==> src/rtl/lock_pkg.sv <==
// rtl/lock_pkg.sv - shared debounce state encoding and default debounce length
package lock_pkg;

    // 10 ms at 50 MHz
    localparam int DEBOUNCE_CYCLES_DEFAULT = 500000;

    typedef enum logic [1:0] {
        RELEASED     = 2'd0,
        PRESS_WAIT   = 2'd1,
        PRESSED      = 2'd2,
        RELEASE_WAIT = 2'd3
    } db_state_t;

endpackage

==> src/rtl/btn_debounce.sv <==
// rtl/btn_debounce.sv - per-button synchroniser, debounce FSM and press event (BUTTON_CONDITIONER_DEBOUNCE_EN)
module btn_debounce
    import lock_pkg::*;
#(
    parameter int DEBOUNCE_CYCLES = DEBOUNCE_CYCLES_DEFAULT,
    parameter int CNT_W           = 20
) (
    input  logic clk,
    input  logic rst_n,
    input  logic raw,
    output logic level,
    output logic press
);

    logic [1:0] sync_q;
    logic       sync;

    // two-flop synchroniser for the asynchronous button input
    always_ff @(posedge clk or negedge rst_n) begin
        if (!rst_n) begin
            sync_q <= 2'b00;
        end else begin
            sync_q <= {sync_q[0], raw};
        end
    end

    assign sync = sync_q[1];

`ifdef BUTTON_CONDITIONER_DEBOUNCE_EN
    localparam logic [CNT_W-1:0] CNT_LAST = CNT_W'(DEBOUNCE_CYCLES - 1);

    db_state_t        state, state_next;
    logic [CNT_W-1:0] cnt, cnt_next;

    // debounce state and stability counter
    always_ff @(posedge clk or negedge rst_n) begin
        if (!rst_n) begin
            state <= RELEASED;
            cnt   <= '0;
        end else begin
            state <= state_next;
            cnt   <= cnt_next;
        end
    end

    // next state; counter restarts on every state entry and saturates at CNT_LAST
    always_comb begin
        state_next = state;
        cnt_next   = cnt;
        press      = 1'b0;
        case (state)
            RELEASED: begin
                if (sync) begin
                    state_next = PRESS_WAIT;
                    cnt_next   = '0;
                end
            end
            PRESS_WAIT: begin
                if (!sync) begin
                    state_next = RELEASED;
                    cnt_next   = '0;
                end else if (cnt == CNT_LAST) begin
                    state_next = PRESSED;
                    cnt_next   = '0;
                    press      = 1'b1;
                end else begin
                    cnt_next = cnt + 1'b1;
                end
            end
            PRESSED: begin
                if (!sync) begin
                    state_next = RELEASE_WAIT;
                    cnt_next   = '0;
                end
            end
            RELEASE_WAIT: begin
                if (sync) begin
                    state_next = PRESSED;
                    cnt_next   = '0;
                end else if (cnt == CNT_LAST) begin
                    state_next = RELEASED;
                    cnt_next   = '0;
                end else begin
                    cnt_next = cnt + 1'b1;
                end
            end
            default: begin
                state_next = RELEASED;
                cnt_next   = '0;
            end
        endcase
    end

    assign level = (state == PRESSED) || (state == RELEASE_WAIT);
`else
    logic             sync_d;
    logic             press_q;
    logic [CNT_W-1:0] unused_cfg;

    // rising-edge detect on the synchronised level, registered
    always_ff @(posedge clk or negedge rst_n) begin
        if (!rst_n) begin
            sync_d  <= 1'b0;
            press_q <= 1'b0;
        end else begin
            sync_d  <= sync;
            press_q <= sync & ~sync_d;
        end
    end

    assign level      = sync;
    assign press      = press_q;
    assign unused_cfg = CNT_W'(DEBOUNCE_CYCLES);
`endif

endmodule

==> src/rtl/button_conditioner.sv <==
// rtl/button_conditioner.sv - two-button conditioner with one-pulse-per-cycle arbiter (BUTTON_CONDITIONER_DEBOUNCE_EN)
module button_conditioner
    import lock_pkg::*;
#(
    parameter int DEBOUNCE_CYCLES = DEBOUNCE_CYCLES_DEFAULT,
    parameter int CNT_W           = 20
) (
    input  logic clk,
    input  logic reset_in,
    input  logic b0_raw_in,
    input  logic b1_raw_in,
    output logic b0_out,
    output logic b1_out,
    output logic b0_level_out,
    output logic b1_level_out
);

    logic ev0, ev1;
    logic pend0, pend1;
    logic pend0_next, pend1_next;
    logic fire0, fire1;

    btn_debounce #(
        .DEBOUNCE_CYCLES (DEBOUNCE_CYCLES),
        .CNT_W           (CNT_W)
    ) u_b0 (
        .clk   (clk),
        .rst_n (reset_in),
        .raw   (b0_raw_in),
        .level (b0_level_out),
        .press (ev0)
    );

    btn_debounce #(
        .DEBOUNCE_CYCLES (DEBOUNCE_CYCLES),
        .CNT_W           (CNT_W)
    ) u_b1 (
        .clk   (clk),
        .rst_n (reset_in),
        .raw   (b1_raw_in),
        .level (b1_level_out),
        .press (ev1)
    );

    // pending presses are served first, then new b0, then new b1; losers wait a cycle
    always_comb begin
        fire0      = 1'b0;
        fire1      = 1'b0;
        pend0_next = 1'b0;
        pend1_next = 1'b0;
        if (pend1) begin
            fire1      = 1'b1;
            pend0_next = pend0 | ev0;
            pend1_next = ev1;
        end else if (pend0) begin
            fire0      = 1'b1;
            pend0_next = ev0;
            pend1_next = ev1;
        end else if (ev0) begin
            fire0      = 1'b1;
            pend1_next = ev1;
        end else begin
            fire1 = ev1;
        end
    end

    // registered pulse outputs and pending flags
    always_ff @(posedge clk or negedge reset_in) begin
        if (!reset_in) begin
            b0_out <= 1'b0;
            b1_out <= 1'b0;
            pend0  <= 1'b0;
            pend1  <= 1'b0;
        end else begin
            b0_out <= fire0;
            b1_out <= fire1;
            pend0  <= pend0_next;
            pend1  <= pend1_next;
        end
    end

endmodule

==> config.mk <==
export PLATFORM = asap7
export DESIGN_NAME = button_conditioner
export DESIGN_NICKNAME = d
export VERILOG_FILES = /design/src/rtl/lock_pkg.sv /design/src/rtl/btn_debounce.sv /design/src/rtl/button_conditioner.sv
export SDC_FILE = /design/constraint.sdc
export NUM_CORES = 1
export LEC_CHECK = 0
export BUFFER_PORTS_ARGS = -buffer_cell BUFx2_ASAP7_75t_R
export CAP_MARGIN = 10
export CORE_AREA = 2 2 6.1 6.3
export CORNER = WC
export DETAILED_ROUTE_END_ITERATION = 10
export DIE_AREA = 0 0 8.1 8.3
export PLACE_DENSITY_LB_ADDON = 0.1
export SYNTH_ARGS = -nofsm -noshare
export SYNTH_HDL_FRONTEND = slang
export SYNTH_SLANG_ARGS = --single-unit
==> constraint.sdc <==
# times in ps, capacitances in fF
create_clock -name clk -period 210 [get_ports clk]
set_input_delay 42 -clock clk [delete_from_list [all_inputs] [get_ports clk]]
set_output_delay 42 -clock clk [all_outputs]
set_load 2 [all_outputs]
Yosys cells after proc, flatten, opt, wreduce, memory -nomap -nowiden
Cells that the tools add are included.
{"block": "word_totals", "elab_cells": 26, "out_inout_bits": 4, "inputBits": 4, "register_bits": 12}
{"block": "classes", "bitwise_logic": 5, "muxes": 11}
{"cell": "1-bit two-way mux", "count": 11}
{"cell": "1-bit AND", "count": 2}
{"cell": "1-bit NOT", "count": 2}
{"cell": "1-bit OR", "count": 1}

Depth between registers and ports, before layout
Gate-level depths: netlist of run 1.
{"block": "depth", "depth_word": 3, "ltp_mapped": 2, "depth_no_buf": 2}

Hierarchy
A second synthesis of run 1 with hierarchy kept.
{"block": "unflattened", "cells_unflattened": 32, "hier_area_um2": 6.255}
{"module": "btn_debounce", "seq_area_each_um2": 1.516, "n_inst": 2, "cells_each": 9, "area_each_um2": 1.881}
{"module": "button_conditioner", "seq_area_each_um2": 1.516, "n_inst": 1, "cells_each": 14, "area_each_um2": 2.493}

Worst setup path after synthesis of run 1
Ideal clock, no wire load.
{"block": "synth_timing", "path_type": "reg2reg", "startpoint": "reg u_b0.press_q, in the netlist u_b0.press", "endpoint": "reg b0_out", "arrival_ps": 169.6, "path_stages_with_launch": 3, "setup_time_ps": 34.1, "n_path_buf": 0, "synth_period_minus_slack_ps": 203.7, "path_slack_ps": 6.3, "required_time_ps": 175.9, "path_cell_list": "DFFASRHQNx1 -> NAND2x1 -> AND2x2"}
{"block": "synth_via", "elab_chain_len": 3}
{"element": "start: declaration", "line": "btn_debounce.sv:97", "text": "logic press_q;"}
{"element": "start signal: assignment", "line": "btn_debounce.sv:107", "text": "press_q <= sync & ~sync_d;"}
{"element": "1-bit two-way mux", "line": "button_conditioner.sv:59", "text": "end else if (ev0) begin"}
{"element": "1-bit two-way mux", "line": "button_conditioner.sv:55", "text": "end else if (pend0) begin"}
{"element": "1-bit two-way mux", "line": "button_conditioner.sv:51", "text": "if (pend1) begin"}
{"element": "via fire0", "line": "button_conditioner.sv:21", "text": "logic fire0, fire1;"}
{"element": "end signal: assignment", "line": "button_conditioner.sv:75", "text": "b0_out <= fire0;"}
{"element": "end: declaration", "line": "button_conditioner.sv:12", "text": "output logic b0_out,"}
The timed path passes the listed nets, and every way through them passes these cells.

Worst setup path after layout of run 1
{"block": "layout_timing", "startpoint": "reg u_b1.sync_q[1]", "endpoint": "out b1_level_out"}
{"element": "start: declaration", "line": "btn_debounce.sv:15", "text": "logic [1:0] sync_q;"}
{"element": "start signal: assignment", "line": "btn_debounce.sv:23", "text": "sync_q <= {sync_q[0], raw};"}
{"element": "end: declaration", "line": "button_conditioner.sv:15", "text": "output logic b1_level_out"}
No word-level cell between the ends.

==> results of run 1 <==
-- routing by layer --
metal	routed length [um]	track usage (%)	share of wire [%]	vias to the layer above
M7	0	0	0	-
M6	0	0	0	0
M5	0	0.747	0	0
M4	11	1.74	13	1
M3	44	3.76	52	16
M2	28	2.67	33	176
M1	-	-	-	125
-- power by group through the flow --
stage          combinational [mW]  sequential, mW  clock [mW]
4_1_cts                    0.0115          0.0431      0.0268
2_1_floorplan             0.00516          0.0440           0
6_report                   0.0116          0.0431      0.0263
5_1_grt                    0.0124          0.0432      0.0292
3_3_place_gp              0.00865          0.0440           0
3_5_place_dp              0.00880          0.0441           0
-- worst max-delay path, cell delays in order, from the launching register on --
cell	delay, ps
DFFASRHQNx1	95
INVx2	22
BUFx6f	27
-- synthesized netlist by cell type --
cell / n
NAND2x1: 1
INVx2: 3
AND2x2: 3
MAJx2: 1
TIEHIx1: 1
AND3x2: 1
NOR2x2: 1
OAI21x1: 1
DFFASRHQNx1: 12
INVx1: 4
-- cell families after synthesis --
| group | synth area share, % |
|---|---|
| and+or+nand+nor | 10.3 |
| AOI/OAI and AO/OA | 2.02 |
| other | 0.756 |
| buffers and inverters | 6.05 |
| adders and majority gates | 2.27 |
| DFF | 78.6 |
-- registers in the layout, summed over array words and instances (netlist names) --
signal,cells
u_b0.sync_q,2
u_b1.sync_q,2
b0_out,1
b1_out,1
pend0,1
pend1,1
u_b0.press,1
u_b0.sync_d,1
u_b1.press,1
u_b1.sync_d,1
-- final cells by class --
type / count / area (um2) / area share [%]
clock buffer: 3 / 0.219 / 2.53
inverter: 7 / 0.350 / 4.05
multi-input combinational: 8 / 0.846 / 9.78
sequential: 12 / 4.55 / 52.6
tap: 30 / 0.875 / 10.1
tie: 12 / 0.525 / 6.07
timing repair buffer: 15 / 1.28 / 14.8
-- per-stage QoR --
stage	hold slack, ps	cell area, um2	setup WS, ps
finish	6.04	8.65	-33.3
global route	3.38	8.65	-42.8
CTS	6.17	8.57	-34.3
detailed placement	48.9	7.73	-1.35
global placement	49.1	7.73	4.12
floorplan	13.8	6.27	6.29
-- cells in the final DEF, fill, tap and decap left out --
master	count
BUFx2	13
DFFASRHQNx1	12
TIEHIx1	12
INVx1	4
AND2x2	3
INVx2	3
BUFx3	3
BUFx6f	2
NAND2x1	1
OAI21x1	1
AND3x2	1
NOR2x2	1
MAJx2	1
-- how the worst max path moves through the flow --
stage / to / depth (start not counted) / slack (ps) / startpoint
3_5_place_dp: b0_out / 2 / -1 / u_b0.press
2_1_floorplan: b0_out / 2 / 6 / u_b0.press
4_1_cts: b1_level_out / 2 / -34 / u_b1.sync_q[1]
6_report: b1_level_out / 2 / -33 / u_b1.sync_q[1]
3_3_place_gp: b0_out / 2 / 4 / u_b0.press
5_1_grt: b1_level_out / 2 / -43 / u_b1.sync_q[1]
-- timing repair --
item / CTS / global route
gates resized for setup: 6 / 0
hold buffers: 3 / 0
setup buffers: 3 / 1
endpoints found under the setup margin: 5 / 7
pin swaps: 2 / 2
hold endpoints to repair: 14 / 0
==> impl_summary.txt, run 1 <==
----------------------------------------------------
[Status]
  Outcome ... finished with violations
  Violated checks ... negative setup slack

[Setup path]
  Worst R2R Path Depth ... 4
  Arrival time worst endpoint ... 201 ps
  Required arrival time at the worst endpoint ... 168 ps
  Endpoint class of the critical path ... output pin
  Capture point of the worst reg-to-reg path ... u_b1.press
  Register-to-register path setup slack ... -16 ps
  Type of the setup path with the least slack ... flip-flop to output pin
  Crit start category ... flip-flop
  Source of the worst register-to-register timing path ... u_b1.sync_q[1]
  Critical-path maximum fanout ... 2

[GRT]
  Wire length of the first global-routing pass ... 151 um
  Pin count of the biggest net entering global routing ... 13
  Global-route usage over all layers ... 1.81%
  Leftover overflow at the end of global routing ... 0
  Via count of the first global-routing pass ... 369

[Yosys]
  Synth area leader ... DFFASRHQNx1
  Cell types with the largest area share after synthesis ... DFFASRHQNx1 (79%), AND2x2 (4.5%), INVx1 (3.0%)
  Area of the mapped netlist ... 5.79 um2
  Seq cells post-synth ... 12
  Number of standard cells after synthesis ... 28
  Synthesis warning total ... 1
  Count of cell types in the netlist ... 10
  Sequential area share after synthesis ... 78.6%
  Avg Cell Area, Syn ... 0.207 um2
  Top-area cell type share of the netlist area ... 78.6%

[Power]
  Combinational share of power ... 14.3%
  P_leak ... 70.2 nW
  Switching part of the total ... 27.2%
  Internal power consumption ... 0.0589 mW
  Post-route total power ... 0.0810 mW
  P per Cell Area ... 9370 mW/mm2
  Portion of total power attributed to sequential cells ... 53.2%
  Switching power summed over all nets ... 0.0220 mW
  Relative contribution of the clock network to total power ... 32.5%
  Worst-case vdd ir drop ... 2.26 mV

[Timing]
  Number of slew-limit violations in the final report ... 0
  Crit path time final ... 243 ps
  Setup TNS after final layout ... -132 ps
  Setup ws final ... -33.3 ps
  Worst max-slew margin expressed relative to the limit ... 75.8%
  Peak Freq ... 4110 MHz
  Worst-Margin Slew ... 77.5 ps
  Final-report hold violation count ... 0
  Post-Route Skew ... 3.90 ps
  Final setup violation count ... 5
  Setup repair after global routing missed its margin ... yes
  Final Cycle Share ... 116%

[Cells and area]
  Final Util ... 53.4%
  Antenna fix cells ... 0
  Fillers ... 93
  Final layout net count ... 63
  Ratio of cells with drive above 1 in the final layout ... 47.4%
  Syn-to-layout area delta ... 49.4%
  Post-layout instance count excluding filler cells ... 87

[Clocking]
  Clock-pin slew of the registers on the worst-case setup and hold paths ... 30 ps
  Inserted Clock Buffers ... 3
  TritonCTS clock tree ... done
  Buffer levels on the longest clock path ... 2
  Later-pin clock latency in the skew report ... 57 ps
  CTS H-Tree Depth ... 1
  CTS Root Cell ... BUFx2
  Number of clock sinks ... 12

[Detailed routing]
  Routed wire length ... 85 um
  Antenna Violating Nets Remaining ... 0
  Post-DR wirelength/cell ... 0.977 um
  Via count of the routed design ... 318
  1st-pass router iterations ... 2
  Initial drt markers ... 39
  Avg Vias per Cell ... 3.66
  DRC violation count after routing ... 0

[Placed design]
  GPL Wtd Cong ... 0.523
  PortBufs ... 7
  Detail Placement HPWL ... 69.6 um
  Number of placed instances, taps included ... 77

[Die]
  Top-Level Pins ... 8
  Die Span X ... 8.10 um
  Placement Rows ... 15
  Placeable core region ... 16.2 um2
  Die outline area ... 67.2 um2
  Starting utilization of the core area ... 35.8%
  Die boundary height ... 8.30 um

[Min path]
  Worst min path class ... input pin to async pin

[Job]
  Number of max-cap violations ... 0

----------------------------------------------------
No activity file was read; power rests on OpenSTA's default activity.
==> run 2: changes to the inputs <==
--- a/config.mk
+++ b/config.mk
@@ -5,12 +5,14 @@
 export SDC_FILE = /design/constraint.sdc
 export NUM_CORES = 1
 export LEC_CHECK = 0
+export ABC_AREA = 0
 export BUFFER_PORTS_ARGS = -buffer_cell BUFx2_ASAP7_75t_R
 export CAP_MARGIN = 10
-export CORE_AREA = 2 2 6.1 6.3
+export CORE_MARGIN = 2
+export CORE_UTILIZATION = 35
 export CORNER = WC
 export DETAILED_ROUTE_END_ITERATION = 10
-export DIE_AREA = 0 0 8.1 8.3
+export HOLD_SLACK_MARGIN = 12.0
 export PLACE_DENSITY_LB_ADDON = 0.1
 export SYNTH_ARGS = -nofsm -noshare
 export SYNTH_HDL_FRONTEND = slang
==> impl_summary.txt, run 2 (synthesis gave the netlist of run 1 again) <==
----------------------------------------------------
[Status]
  Outcome ... finished with violations
  Violated checks ... negative setup slack

[Timing]
  Final setup violation count ... 5
  Worst-Margin Slew ... 75.8 ps
  Final-report hold violation count ... 0
  Post-Route Skew ... 4.62 ps
  Crit path time final ... 247 ps
  Worst max-slew margin expressed relative to the limit ... 76.3%
  Setup repair after global routing missed its margin ... yes
  Number of slew-limit violations in the final report ... 0
  Setup ws final ... -36.5 ps
  Min Hold Slack ... 25.1 ps
  Peak Freq ... 4060 MHz
  Final Cycle Share ... 117%

[Setup path]
  Kind of cell adding the most delay to the critical path ... flip-flops
  Endpoint class of the critical path ... output pin
  Type of the setup path with the least slack ... flip-flop to output pin
  Critical-path maximum fanout ... 2
  Critical path buffers and inverters ... 2
  Longest individual stage delay on the worst path ... 96 ps
  Ordered cell list for the critical path ... INVx2 -> BUFx6f
  Arrival time worst endpoint ... 205 ps
  Cell at the slowest stage of the critical path ... DFFASRHQNx1
  Required arrival time at the worst endpoint ... 168 ps
  Crit start category ... flip-flop

[Clocking]
  Buffer levels on the longest clock path ... 2
  CTS H-Tree Depth ... 1
  TritonCTS clock tree ... done
  CTS Root Cell ... BUFx2
  Later-pin clock latency in the skew report ... 59 ps
  Inserted Clock Buffers ... 3
  Number of clock sinks ... 12
  Clock-pin slew of the registers on the worst-case setup and hold paths ... 34 ps

[Power]
  Post-route total power ... 0.0955 mW
  Worst-case vdd ir drop ... 3.47 mV
  P per Cell Area ... 10600 mW/mm2
  P_leak ... 76.3 nW

[Detailed routing]
  DRC violation count after routing ... 0
  Via count of the routed design ... 331
  Antenna Violating Nets Remaining ... 0
  1st-pass router iterations ... 2
  Post-DR wirelength/cell ... 0.944 um
  Avg Vias per Cell ... 3.72
  Routed wire length ... 84 um
  Initial drt markers ... 51

[GRT]
  Via count of the first global-routing pass ... 339
  Pin count of the biggest net entering global routing ... 13
  Leftover overflow at the end of global routing ... 0
  Global-route usage over all layers ... 1.89%
  Wire length of the first global-routing pass ... 152 um

[Job]
  Number of max-cap violations ... 0

[Die]
  Die boundary height ... 8.07 um
  Placement Rows ... 14
  Die outline area ... 65.1 um2
  Top-Level Pins ... 8
  Die Span X ... 8.07 um
  Starting utilization of the core area ... 38.3%
  Placeable core region ... 15.1 um2

[Cells and area]
  Commonest cells after routing, fill and taps aside ... BUFx2 (16), DFFASRHQNx1 (12), TIEHIx1 (12), INVx1 (4)
  Antenna fix cells ... 0
  Ratio of cells with drive above 1 in the final layout ... 50.8%
  Largest registers ... u_b0.sync_q (2), u_b1.sync_q (2)
  Commonest non-fill, non-tap cell in the layout ... BUFx2
  Final layout net count ... 66
  Syn-to-layout area delta ... 55.2%

[Placed design]
  Detail Placement HPWL ... 68.3 um
  GPL Wtd Cong ... 0.534
  PortBufs ... 7

[Min path]
  Worst min path class ... input pin to async pin

----------------------------------------------------
## run 2: repair_timing
| item | 4_1_cts | 5_1_grt |
|---|---|---|
| hold buffers | 6 | 0 |
| setup buffers | 3 | 1 |
| hold endpoints to repair | 14 | 0 |
| pin swaps | 2 | 1 |
| gates resized for setup | 6 | 0 |
| setup endpoints to repair | 5 | 7 |
## run 2: routing by layer
| metal | global-route usage (%) | routed length (um) | vias to the layer above |
|---|---|---|---|
| M1 | - | - | 132 |
| M2 | 3.09 | 26 | 178 |
| M3 | 3.83 | 44 | 15 |
| M4 | 1.61 | 11 | 6 |
| M5 | 0.752 | 1 | 0 |
| M6 | 0 | 0 | 0 |
| M7 | 0 | 0 | - |
## run 2: cell type report
| class | instances | area [um2] |
|---|---|---|
| Tie cell | 12 | 0.525 |
| Timing Repair Buffer | 18 | 1.50 |
| Sequential cell | 12 | 4.55 |
| Inverter | 7 | 0.350 |
| Fill cell | 86 | 6.12 |
| Tap cell | 28 | 0.816 |
| Multi-Input combinational cell | 8 | 0.846 |
| Clock buffer | 4 | 0.394 |
## run 2: path summary, 6_finish.rpt
check	from	end	slack (ps)	cells after the start
max reg2reg	u_b1.sync_q[1]	u_b1.press	-17	4
max in group asynchronous	reset_in	pend0	158	3
max	u_b1.sync_q[1]	b1_level_out	-37	2
min reg2reg	u_b0.sync_q[0]	u_b0.sync_q[1]	68	1
min	reset_in	u_b0.sync_q[0]	25	3
min in group clk	b0_raw_in	u_b0.sync_q[0]	31	3
## run 2: worst register-to-register path, stage by stage, from the launching register on
cell,delay (ps)
DFFASRHQNx1,96
INVx2,22
BUFx2,29
BUFx2,27
AND2x2,29
## run 2: power breakdown
group	switching, mW	leakage, nW	internal, mW	total [mW]
sequential	0.00146	27.4	0.0415	0.0430
combinational	0.00586	42.7	0.00638	0.0123
clock	0.0163	6.13	0.0238	0.0402
total	0.0236	76.3	0.0718	0.0955
## run 2: through the flow
stage	cells	area (um2)	setup TNS, ps	setup WS (ps)	util [%]
4_1_cts	88	8.91	-134	-38.5	59.0
2_1_floorplan	39	6.27	0	6.29	-
5_1_grt	89	8.98	-188	-44.7	59.5
3_3_place_gp	75	7.67	0	4.17	50.8
3_5_place_dp	75	7.67	-0.0584	-0.0584	50.8
6_report	89	8.98	-143	-36.5	59.5
